**config.mk**
```make
export PLATFORM = ihp-sg13g2
export DESIGN_NAME = serial_adder
export DESIGN_NICKNAME = d
export VERILOG_FILES = /design/src/rtl/serial_adder_pkg.sv /design/src/rtl/fa_cell.sv /design/src/rtl/serial_adder.sv
export SDC_FILE = /design/constraint.sdc
export NUM_CORES = 1
export LEC_CHECK = 0
export BUFFER_PORTS_ARGS = -buffer_cell sg13g2_buf_4
export CORE_AREA = 35 35 129 132
export CTS_CLUSTER_SIZE = 4
export DETAILED_ROUTE_END_ITERATION = 16
export DIE_AREA = 0 0 164 167
export PLACE_DENSITY_LB_ADDON = 0.2
export SETUP_SLACK_MARGIN = 0.02
export SLEW_MARGIN = 25
export SYNTH_ARGS = -nofsm -noshare
export SYNTH_HDL_FRONTEND = slang
export SYNTH_SLANG_ARGS = --single-unit
```
**constraint.sdc**
```tcl
create_clock -name clk -period 2.6 [get_ports clk]
set_input_delay 0.39 -clock clk [delete_from_list [all_inputs] [get_ports clk]]
set_output_delay 0.39 -clock clk [all_outputs]
set_load 0.03 [all_outputs]
```
**src/rtl/serial_adder_pkg.sv**
```systemverilog
// Shared definitions for the bit-serial adder/subtractor: FSM state encoding
// and the default operand width.
package serial_adder_pkg;

    localparam int DEFAULT_WIDTH = 8;

    typedef enum logic [1:0] {
        ST_IDLE = 2'd0,
        ST_RUN  = 2'd1,
        ST_DONE = 2'd2
    } state_e;

endpackage

```
**src/rtl/fa_cell.sv**
```systemverilog
// One-bit full adder; the only arithmetic element in the serial datapath.
module fa_cell (
    input  logic a,
    input  logic b,
    input  logic cin,
    output logic s,
    output logic co
);

    assign s  = a ^ b ^ cin;
    assign co = (a & b) | (a & cin) | (b & cin);

endmodule

```
**src/rtl/serial_adder.sv**
```systemverilog
// Bit-serial add/subtract, one result bit per clock, LSB first, through a
// single full-adder cell. Subtraction is a + ~b + 1.
module serial_adder
    import serial_adder_pkg::*;
#(
    parameter int WIDTH = DEFAULT_WIDTH
) (
    input  logic             clk,
    input  logic             rst,
    input  logic             start,
    input  logic [WIDTH-1:0] a,
    input  logic [WIDTH-1:0] b,
    input  logic             sub,
    output logic             busy,
    output logic             done,
    output logic [WIDTH-1:0] sum,
    output logic             cout,
    output logic             ovf
);

    localparam int CW = $clog2(WIDTH) + 1;

    state_e           state_q, state_d;
    logic [WIDTH-1:0] a_q, a_d;
    logic [WIDTH-1:0] b_q, b_d;
    logic [WIDTH-1:0] work_q, work_d;
    logic [WIDTH-1:0] sum_q, sum_d;
    logic [WIDTH-1:0] work_shift;
    logic             carry_q, carry_d;
    logic             cout_q, cout_d;
    logic             ovf_q, ovf_d;
    logic [CW-1:0]    cnt_q, cnt_d;
    logic             fa_s, fa_co;
    logic             accept, last_bit;

    fa_cell u_fa (
        .a   (a_q[0]),
        .b   (b_q[0]),
        .cin (carry_q),
        .s   (fa_s),
        .co  (fa_co)
    );

    assign accept   = start && (state_q == ST_IDLE || state_q == ST_DONE);
    assign last_bit = (cnt_q == CW'(WIDTH - 1));

    // New sum bit enters at the MSB so the word is aligned after WIDTH shifts.
    generate
        if (WIDTH == 1) begin : g_w1
            assign work_shift = fa_s;
        end else begin : g_wn
            assign work_shift = {fa_s, work_q[WIDTH-1:1]};
        end
    endgenerate

    always_ff @(posedge clk or posedge rst) begin
        if (rst) begin
            state_q <= ST_IDLE;
        end else begin
            state_q <= state_d;
        end
    end

    always_comb begin
        state_d = state_q;
        case (state_q)
            ST_IDLE: if (start) state_d = ST_RUN;
            ST_RUN:  if (last_bit) state_d = ST_DONE;
            ST_DONE: state_d = start ? ST_RUN : ST_IDLE;
            default: state_d = ST_IDLE;
        endcase
    end

    always_comb begin
        busy = (state_q == ST_RUN);
        done = (state_q == ST_DONE);
    end

    always_comb begin
        a_d     = a_q;
        b_d     = b_q;
        work_d  = work_q;
        carry_d = carry_q;
        cnt_d   = cnt_q;
        sum_d   = sum_q;
        cout_d  = cout_q;
        ovf_d   = ovf_q;
        if (accept) begin
            a_d     = a;
            b_d     = b ^ {WIDTH{sub}};
            carry_d = sub;
            cnt_d   = '0;
            work_d  = '0;
        end else if (state_q == ST_RUN) begin
            a_d     = a_q >> 1;
            b_d     = b_q >> 1;
            work_d  = work_shift;
            carry_d = fa_co;
            cnt_d   = cnt_q + CW'(1);
            if (last_bit) begin
                sum_d  = work_shift;
                cout_d = fa_co;
                ovf_d  = carry_q ^ fa_co;
            end
        end
    end

    always_ff @(posedge clk or posedge rst) begin
        if (rst) begin
            a_q     <= '0;
            b_q     <= '0;
            work_q  <= '0;
            carry_q <= 1'b0;
            cnt_q   <= '0;
            sum_q   <= '0;
            cout_q  <= 1'b0;
            ovf_q   <= 1'b0;
        end else begin
            a_q     <= a_d;
            b_q     <= b_d;
            work_q  <= work_d;
            carry_q <= carry_d;
            cnt_q   <= cnt_d;
            sum_q   <= sum_d;
            cout_q  <= cout_d;
            ovf_q   <= ovf_d;
        end
    end

    assign sum  = sum_q;
    assign cout = cout_q;
    assign ovf  = ovf_q;

endmodule

```
# After elaboration in Yosys (flattened, before gate mapping)
# Cells that the tools add are included.
[totals]
reg_bits = 41
output_inout_bits = 12
romBits = 0
latchBits = 0
memories = 0
ram_bits = 0
[classes]
eq_ne = 5
n_mux = 14
order_cmp = 0
reduce_logical = 6
div_mod_pow = 0
n_shift = 0
addsub = 1
multipliers = 0
bitwise_logic = 10
[op_table]
columns = ["cell", "count"]
rows = [
  ["two-way mux 8 bit", 6],
  ["two-way mux 4 bit", 2],
  ["XOR 8 bit", 1],
  ["case mux 2 bit (3 select lines)", 1],
  ["adder 4 x 1 -> 4 bit (second input constant)", 1],
  ["== test 4 x 3 -> 1 bit (second input constant)", 1],
  ["two-way mux 2 bit", 2],
  ["AND 1 bit", 3],
  ["two-way mux 1 bit", 3],
  ["AND reduction 3 bit", 1],
  ["XOR 1 bit", 3],
  ["== test 2 x 1 -> 1 bit (second input constant)", 1],
  ["== test 2 bit (second input constant)", 1],
  ["logical NOT 2 bit", 1],
  ["inequality test 2 x 1 -> 1 bit (second input constant)", 1],
  ["inequality test 2 bit (second input constant)", 1],
  ["bitwise OR 1 bit", 2],
  ["AND reduction 2 bit", 1],
  ["nonzero test 2 bit", 1],
  ["logical AND 1 bit", 1],
  ["logical OR 1 bit", 1],
  ["inverter 1 bit", 1],
]

# Logic depth before layout (Yosys ltp)
# Gate-level depths: netlist of the first run.
[depth]
ltp_word = 5
depth_mapped = 5

# Hierarchy
# A second synthesis of the first run with hierarchy kept.
[unflattened]
cells_unflattened = 156
area_unflattened_um2 = 3309.2
[by_module_without_submodules]
columns = ["mod", "seq_area_each_um2", "cells_each", "area_per_inst_um2", "instances"]
rows = [
  ["serial_adder", 1959.6, 151, 3256.6, 1],
  ["fa_cell", 0.0, 5, 52.6, 1],
]

# Least setup slack after synthesis of the first run
# Ideal clock, no wire load.
[synth_path]
path_type = "in2reg"
startpoint = "input start"
endpoint = "register b_q[0]"
t_required_ps = 2473
stages = 5
slack_ps = 1602
setup_ps = 127
arrival_ps = 871
cell_sequence = "nor2b_1 > buf_1 > buf_2 > a22oi_1 > o21ai_1"
[synth_between]
elab_chain_len = 2
[synth_lines]
columns = ["item", "line_no", "text"]
rows = [
  ["start, declared", "serial_adder.sv:10", "input logic start,"],
  ["logical AND 1 bit *", "serial_adder.sv:44", "assign accept = start && (state_q == ST_IDLE || state_q == ST_DONE);"],
  ["two-way mux 8 bit or nonzero test 2 bit (tied branches)", "-", ""],
  ["end signal, assigned", "serial_adder.sv:111", "b_q <= '0;"],
  ["end signal, assigned", "serial_adder.sv:120", "b_q <= b_d;"],
  ["end, declared", "serial_adder.sv:25", "logic [WIDTH-1:0] b_q, b_d;"],
]
# Mark *: on every way between the ends. The rest lies on a longest branch, timed or not.
# A chain may end at the register's enable or synchronous reset.

# Worst setup path after layout of the first run
[layout_path]
startpoint = "register state_q[0]"
endpoint = "output busy"
[layout_between]
elab_chain_len = 1
[layout_lines]
columns = ["item", "line_no", "text"]
rows = [
  ["start, declared", "serial_adder.sv:23", "state_e state_q, state_d;"],
  ["start signal, assigned", "serial_adder.sv:60", "state_q <= state_d;"],
  ["== test 2 x 1 -> 1 bit", "serial_adder.sv:75", "busy = (state_q == ST_RUN);"],
  ["end, declared", "serial_adder.sv:14", "output logic busy,"],
]
# No other way between the ends.

==> results.yml, run 1 <==
status:
  status: "finished, final reports clean"
setup_path:
  critPathLaunch: "state_q[0]"
  critPathArrivalTime_ns: 0.89
  max_stage_delay_ns: 0.23
  critPathCapture: "busy"
  reg2reg_depth: 6
  crit_required_ns: 2.21
  r2r_setup_slack_ns: 1.41
  worstSetupStartpointType: "flop"
  crit_type: "reg -> out"
  crit_path_end_kind: "output port"
  regToRegEndpoint: "a_q[1]"
  rr_startpoint: "state_q[0]"
  cp_max_fo: 8
  path_cells: "nand2b_2, inv_1, buf_4"
  critical-path-slowest-cell: "dfrbpq_1"
sta:
  fin_skew_ns: 0.00266
  fmax_mhz: 779
  rsz0062_at_grt: "false"
  period_needed_ns: 1.28
  slew_violations: 0
  relSlewSlack: 0.882
  finalSetupViolCount: 0
  max_slew.worst_pin.slew_ns: 0.295
  setup_tns_ns: 0
  drv_fanout: 0
  finalHoldViolCount: 0
  fin_crit_sh: 0.493
placement:
  place_hpwl_um: 4820
  port_buffers: 31
  placed_area_sq_mm: 0.00372
  dpl.cell_count: 204
  gp_congestion: 0.494
clocking:
  clock_path_buffers: 2
  path_clk_slew_ns: 0.04
  cts_max_level: 3
  cts-resized-gates: 0
  cts_tree: "built"
  clock_latency_ns: 0.22
  clock_sinks: 40
  numCtsBuffers: 9
  cts_hold_buf: 0
  cts_setup_buffers: 0
  clockRootBuffer: "buf_4"
pwr:
  pwr_density_cell_mw_per_mm2: 561
  p_leak_uw: 0.311
  ir_drop_uv: 2390
route:
  drt_iter0_drc: 57
  dr_total_vias: 1259
  wl_per_cell_um: 28.0
  antenna_left: 0
  drt-pass1-iter-count: 4
  via_per_inst: 5.91
  drc: 0
  wl_um: 5960
global_routing:
  grtUsageTotal: 0.0310
  grt_pass1_wl_um: 9360
  antenna_found_initial: 0
  grt_pass1_vias: 1401
  gr-total-overflow: 0
  grt_max_degree: 9
synthesis:
  synth_comb_area_leader: "compound AO/OA/AOI/OAI gates"
  synth_top_area_frac: 0.604
  synthSimpleGateAreaFrac: 0.0934
  yosys-top-cells-area: "dfrbpq_1, o21ai_1, mux2_1, a22oi_1, xor2_1"
  netlist_instances: 166
  mappedNetlistArea_sq_mm: 0.00325
  yosys.area.top_type: "dfrbpq_1"
  synth_nets: 186
  ys_warn_count: 1
  ys_ff_latch: 40
  synth_cell_types: 26
  syn_avg_cell_area_sq_um: 19.6
  synthMuxAreaShare: 0.0559
  seq_area_frac_synth: 0.604
  synth_xor_area_frac: 0.0537
  synth-compound-area-share: 0.130
floorplanning:
  start_util: 0.382
  die_area_sq_mm: 0.0274
  dieWidth_um: 164
  fp.coreArea_sq_mm: 0.00849
  tapCellCount: 0
  rows: 24
  pin_count: 32
  die_y_um: 167
run:
  drv_cap: 0
finish:
  syn2layout_area_growth_pct: 18.5
  instances_no_fill: 213
  antenna_cells: 0
  drive_above_1_share: 0.202
  layout.nets: 235
  final_cell_area_sq_mm: 0.00385
  fin_util: 0.453
worst_hold_path:
  whs_path_depth: 2
  min_path_type: "reg -> reg"
## worst min path at each step
stage              start   endpoint  slack (ns)
6_report       work_q[1]  work_q[1]        0.30
5_1_grt        work_q[3]  work_q[3]        0.32
4_1_cts        work_q[1]  work_q[1]        0.30
3_5_place_dp   work_q[1]  work_q[1]        0.29
3_3_place_gp   work_q[1]  work_q[1]        0.29
2_1_floorplan  work_q[1]  work_q[1]        0.27
## worst max-delay path: cells and delay by family, from the launching register on
family,cells,cell delay [ns]
buf+inv,2,0.34
flops,1,0.23
simple gates,1,0.09
## stage by stage
step                total power [uW]  worst slack, ns  hold WS (ns)
global route                    2290             1.24         0.320
detailed placement              1930             1.19         0.289
finish                          2160             1.32         0.297
global placement                1900             1.24         0.285
CTS                             2190             1.29         0.300
floorplan                       1710             1.31         0.267
## flip-flops by register name, summed over array words and instances, names as in the netlist
name     cells
ovf          1
state_q      2
sum          8
work_q       7
b_q          8
carry_q      1
cout         1
a_q          8
cnt_q        4
## per-layer routing
layer   global-route usage  share of wire  vias to the layer above  wire length, um
Metal1                   -              -                      688                -
Metal2              0.0728           0.50                      565             3010
Metal3              0.0531           0.49                        6             2900
Metal4                   0         0.0087                        0               52
Metal5                   0              0                        -                0
## power by group
part	internal (uW)	switching (uW)
sequential	1200	110
combinational	271	322
clock	127	126
total	1600	558
## cells in the mapped netlist
library cell / count
a21o_1: 2
a21oi_1: 2
a22oi_1: 14
and2_1: 1
and3_1: 1
buf_1: 3
buf_2: 4
buf_4: 1
buf_8: 1
dfrbpq_1: 40
inv_1: 20
mux2_1: 10
nand2_1: 7
nand2_2: 1
nand2b_1: 2
nand2b_2: 1
nand3_1: 7
nand3b_1: 2
nor2_1: 4
nor2b_1: 2
nor3_2: 1
o21ai_1: 25
or2_1: 1
or3_1: 2
xnor2_1: 4
xor2_1: 8
## area by class of cell
class / count / area [sq um]
Clock buffer: 9 / 131
Fill cell: 508 / 4640
Inverter: 20 / 109
Multi-Input combinational cell: 97 / 1080
Sequential cell: 40 / 1960
Timing Repair Buffer: 47 / 566
## cells by family (layout without fill, tap and decap cells)
logic type	Yosys count	in the layout
flip-flops	40	40
XOR/XNOR	12	12
buffers and inverters	29	76
multiplexers	10	10
AND/OR/NAND/NOR	32	32
AO/OA/AOI/OAI	43	43
## cells in the final DEF, fill, tap and decap left out, drive strengths merged, types with 2 or more instances in the layout
cell    count
nor2        4
nand3b      2
a21o        2
or3         2
a22oi      14
mux2       10
nand2       8
dfrbpq     40
xnor2       4
nand2b      3
a21oi       2
o21ai      25
nand3       7
xor2        8
inv        20
buf        56
nor2b       2
Note: power is estimated with default switching activity, not from simulation.
==> run 2, diff against run 1 <==
Clock period 2.6 ns to 1.35 ns, I/O delays scaled along.
==> run 2 against run 1 <==
- routed wire length rose by 0.37%
- die area did not move
- largest power group unchanged
- power rose by 93%
- clock power rose by 94%
- hold slack got worse by 0.16 ns
==> results.yml, run 2 (same netlist as run 1, synthesis figures left out) <==
setup_path:
  reg2reg_depth: 4
  max_stage_delay_ns: 0.19
  worstSetupStartpointType: "flop"
  critical-path-slowest-cell: "dfrbpq_1"
  crit_family: "buffers and inverters"
  path_cells: "nand2b_2, inv_1, buf_1, buf_4"
  crit_path_end_kind: "output port"
  cp_max_fo: 6
  crit_type: "reg -> out"
  path_buf_inv: 3
  path_depth: 4
  crit_required_ns: 1.15
  critPathArrivalTime_ns: 0.98
global_routing:
  antenna_found_initial: 0
  grt_pass1_vias: 1396
  grt_max_degree: 9
  gr-total-overflow: 0
  grtUsageTotal: 0.0303
  grt_pass1_wl_um: 8960
pwr:
  pwr_density_cell_mw_per_mm2: 1080
  switchingPower_uw: 1090
  p_int_uw: 3090
  p_clk_frac: 0.118
  switching_share: 0.260
  totalPowerFinal_uw: 4180
  ir_drop_uv: 4410
  p_comb_frac: 0.278
  p_leak_uw: 0.309
  seqPwrFrac: 0.604
route:
  dr_wl_metal3_um: 2870
  via_per_inst: 5.90
  metal2_length_um: 3100
  wl_per_cell_um: 27.7
  antenna_left: 0
  drc: 0
  drt_iter0_drc: 62
  dr_total_vias: 1274
  drt-pass1-iter-count: 4
  dr_wl_metal4_um: 21
  wl_um: 5990
placement:
  place_hpwl_um: 4750
  place_ws_ns: 0.294
  port_buffers: 31
  gp_congestion: 0.494
  placed_area_sq_mm: 0.00374
sta:
  relSlewSlack: 0.910
  fin_crit_sh: 0.877
  rsz0062_at_grt: "false"
  final.setup.worst_slack_ns: 0.166
  fin_skew_ns: 0.00345
  max_slew.worst_pin.slew_ns: 0.225
  finalSetupViolCount: 0
  period_needed_ns: 1.18
  drv_fanout: 0
  setup_tns_ns: 0
  finalHoldViolCount: 0
  slew_violations: 0
  fmax_mhz: 845
finish:
  multiInputGateArea_sq_mm: 0.00108
  final_cell_mix: "dfrbpq_1, buf_4, o21ai_1"
  layout.nets: 238
  fin_util: 0.456
  antenna_cells: 0
  seqCellArea_sq_mm: 0.00196
  fill_cells: 507
  final_cell_area_sq_mm: 0.00388
  drive_above_1_share: 0.218
  syn2layout_area_growth_pct: 19.4
clocking:
  clock_sinks: 40
  cts_tree: "built"
  clockRootBuffer: "buf_4"
  clock_latency_ns: 0.22
  cts_setup_buffers: 0
  cts-resized-gates: 0
  clock_path_buffers: 2
  cts_hold_buf: 0
  cts_max_level: 3
  path_clk_slew_ns: 0.04
  numCtsBuffers: 9
worst_hold_path:
  min_path_type: "in -> reg"
  whs_path_depth: 3
floorplanning:
  start_util: 0.382
  rows: 24
  die_y_um: 167
  tapCellCount: 0
  fp.coreArea_sq_mm: 0.00849
  die_area_sq_mm: 0.0274
  pin_count: 32
  dieWidth_um: 164
status:
  status: "finished, final reports clean"
run:
  drv_cap: 0
[run 2: tightest hold or removal path: cells and delay by family]
kind | cells | cell delay (ns)
simple gates | 1 | 0.03
buf+inv | 1 | 0.06
compound gates | 1 | 0.04
[run 2: per-layer routing]
metal	track usage	part of all wire	vias to the layer above
Metal1	-	-	695
Metal4	0	0.0035	0
Metal3	0.0515	0.48	8
Metal2	0.0713	0.52	571
Metal5	0	0	-
[run 2: power by group through the flow]
stage / Sequential (uW) / Combinational, uW / Clock, uW
detailed placement: 2550 / 1180 / 0
global placement: 2530 / 1160 / 0
CTS: 2530 / 1190 / 512
finish: 2520 / 1160 / 492
global route: 2570 / 1290 / 551
floorplan: 2600 / 697 / 0
[run 2: area by class of cell]
type / count / area share
Sequential cell: 40 / 0.506
Multi-Input combinational cell: 97 / 0.279
Timing Repair Buffer: 50 / 0.154
Clock buffer: 9 / 0.0337
Inverter: 20 / 0.0281
[run 2: path summary, 6_finish.rpt]
check,start,end,slack (ns)
min in group asynchronous,rst,carry_q,0.23
max reg2reg,cnt_q[0],sum[2],0.29
max,state_q[1],busy,0.17
min,a[7],a_q[7],0.13
max in group asynchronous,rst,cnt_q[2],0.75
min reg2reg,work_q[7],work_q[6],0.30
[run 2: per-stage QoR]
step	std cells	hold slack, ns
global placement	207	0.284
detailed placement	207	0.286
finish	216	0.134
global route	216	0.128
floorplan	166	0.267
CTS	216	0.125
==> run 3, diff against run 2 <==
Settings changed: SETUP_SLACK_MARGIN 0.02 to 0.2.
==> run 3 against run 2 <==
- sequential share of layout area decreased by 0.28 points
- count of clock-buffer cells in the layout unchanged
- cell count increased by 0.93%
- hold slack got worse by 0.00076 ns
- global-route usage unchanged
- clock power about the same
- die area unchanged
- non-clock buffer count increased by 2
==> results.yml, run 3 (same netlist as run 1, synthesis figures left out) <==
setup_path:
  crit_path_end_kind: "flop"
  crit_required_ns: 1.46
  critical-path-slowest-cell: "dfrbpq_1"
  path_buf_inv: 1
  cp_max_fo: 8
  path_cells: "nand3_1, nor3_2, buf_2, mux2_1"
  crit_type: "reg -> reg"
  crit_family: "simple AND/OR/NAND/NOR gates"
  critPathArrivalTime_ns: 1.18
  max_stage_delay_ns: 0.22
  worstSetupStartpointType: "flop"
sta:
  setup_tns_ns: 0
  finalHoldViolCount: 0
  drv_fanout: 0
  finalHoldWorstSlack_ns: 0.133
  fin_skew_ns: 0.00347
  fmax_mhz: 935
  relSlewSlack: 0.911
  finalSetupViolCount: 0
  max_slew.worst_pin.slew_ns: 0.223
  fin_crit_sh: 0.792
  slew_violations: 0
  rsz0062_at_grt: "false"
  period_needed_ns: 1.07
floorplanning:
  dieWidth_um: 164
  die_area_sq_mm: 0.0274
  rows: 24
  pin_count: 32
  die_y_um: 167
  start_util: 0.382
  tapCellCount: 0
  fp.coreArea_sq_mm: 0.00849
global_routing:
  grt_max_degree: 9
  grt_pass1_vias: 1396
  antenna_found_initial: 0
  grt_pass1_wl_um: 8960
  grtUsageTotal: 0.0303
  gr-total-overflow: 0
route:
  drt-pass1-iter-count: 4
  dr_total_vias: 1256
  antenna_left: 0
  via_per_inst: 5.76
  drt_iter0_drc: 56
  wl_um: 6020
  wl_per_cell_um: 27.6
  drc: 0
finish:
  syn2layout_area_growth_pct: 20.1
  antenna_cells: 0
  instances_no_fill: 218
  fill_cells: 504
  final_cell_mix: "dfrbpq_1, buf_4, o21ai_1"
  drive_above_1_share: 0.225
  layout.nets: 240
clocking:
  clockRootBuffer: "buf_4"
  cts_max_level: 3
  clock_path_buffers: 2
  cts_tree: "built"
  clock_latency_ns: 0.22
  numCtsBuffers: 9
  cts_hold_buf: 0
  path_clk_slew_ns: 0.04
  clock_sinks: 40
pwr:
  p_leak_uw: 0.308
  pwr_density_cell_mw_per_mm2: 1080
  ir_drop_uv: 4500
  totalPowerFinal_uw: 4200
placement:
  port_buffers: 31
  place_hpwl_um: 4750
  gp_congestion: 0.494
  dpl.cell_count: 207
status:
  status: "finished, final reports clean"
worst_hold_path:
  min_path_type: "in -> reg"
run:
  drv_cap: 0
==> run 3: cell count changes in the layout (fill, tap and decap cells not counted), sizes merged <==
| cell | delta |
|---|---|
| buf | +2 |
==> run 3: timing repair <==
action | 4_1_cts | 5_1_grt
setup endpoints to repair | 1 | 1
gates resized for setup | 1 | 2
setup buffers | 0 | 2
==> run 3: power by group <==
part,internal (uW),total (uW),switching (uW)
Clock,244,492,248
Combinational,544,1190,643
Sequential,2320,2520,207
==> run 3: final timing paths <==
| path | start | to | slack (ns) | cells past startpoint |
|---|---|---|---|---|
| worst max-delay path | cnt_q[0] | sum[2] | 0.28 | 4 |
| worst min-delay path | a[7] | a_q[7] | 0.13 | 3 |
| worst max register to register | cnt_q[0] | sum[2] | 0.28 | 4 |
| worst min register to register | work_q[7] | work_q[6] | 0.30 | 2 |
| max in group asynchronous | rst | cnt_q[2] | 0.75 | 4 |
| min in group asynchronous | rst | carry_q | 0.23 | 2 |
==> run 3: metal layers <==
| layer | GRT usage | wire (um) | up-vias | part of all wire |
|---|---|---|---|---|
| Metal5 | 0 | 0 | - | 0 |
| Metal4 | 0 | 2 | 0 | 0.00033 |
| Metal3 | 0.0515 | 2830 | 2 | 0.47 |
| Metal2 | 0.0713 | 3180 | 556 | 0.53 |
| Metal1 | - | - | 698 | - |
==> run 3: tightest hold or removal path, delay by kind of cell <==
kind	cells	cell delay, ns
compound gates	1	0.04
buf+inv	1	0.06
simple gates	1	0.03
==> run 3: cell type report <==
cell class / instances / area, sq um / area share
multi-input combinational: 97 / 1080 / 0.277
inverter: 20 / 114 / 0.0293
timing repair buffer: 52 / 611 / 0.157
sequential: 40 / 1960 / 0.503
clock buffer: 9 / 131 / 0.0335
==> run 3: per-stage QoR <==
step	area, sq um	util	worst slack, ns
after floorplan	3250	-	0.243
after global placement	3740	0.441	0.319
after CTS	3880	0.457	0.204
final	3900	0.459	0.281
after detailed placement	3740	0.441	0.294
after global routing	3900	0.459	0.205
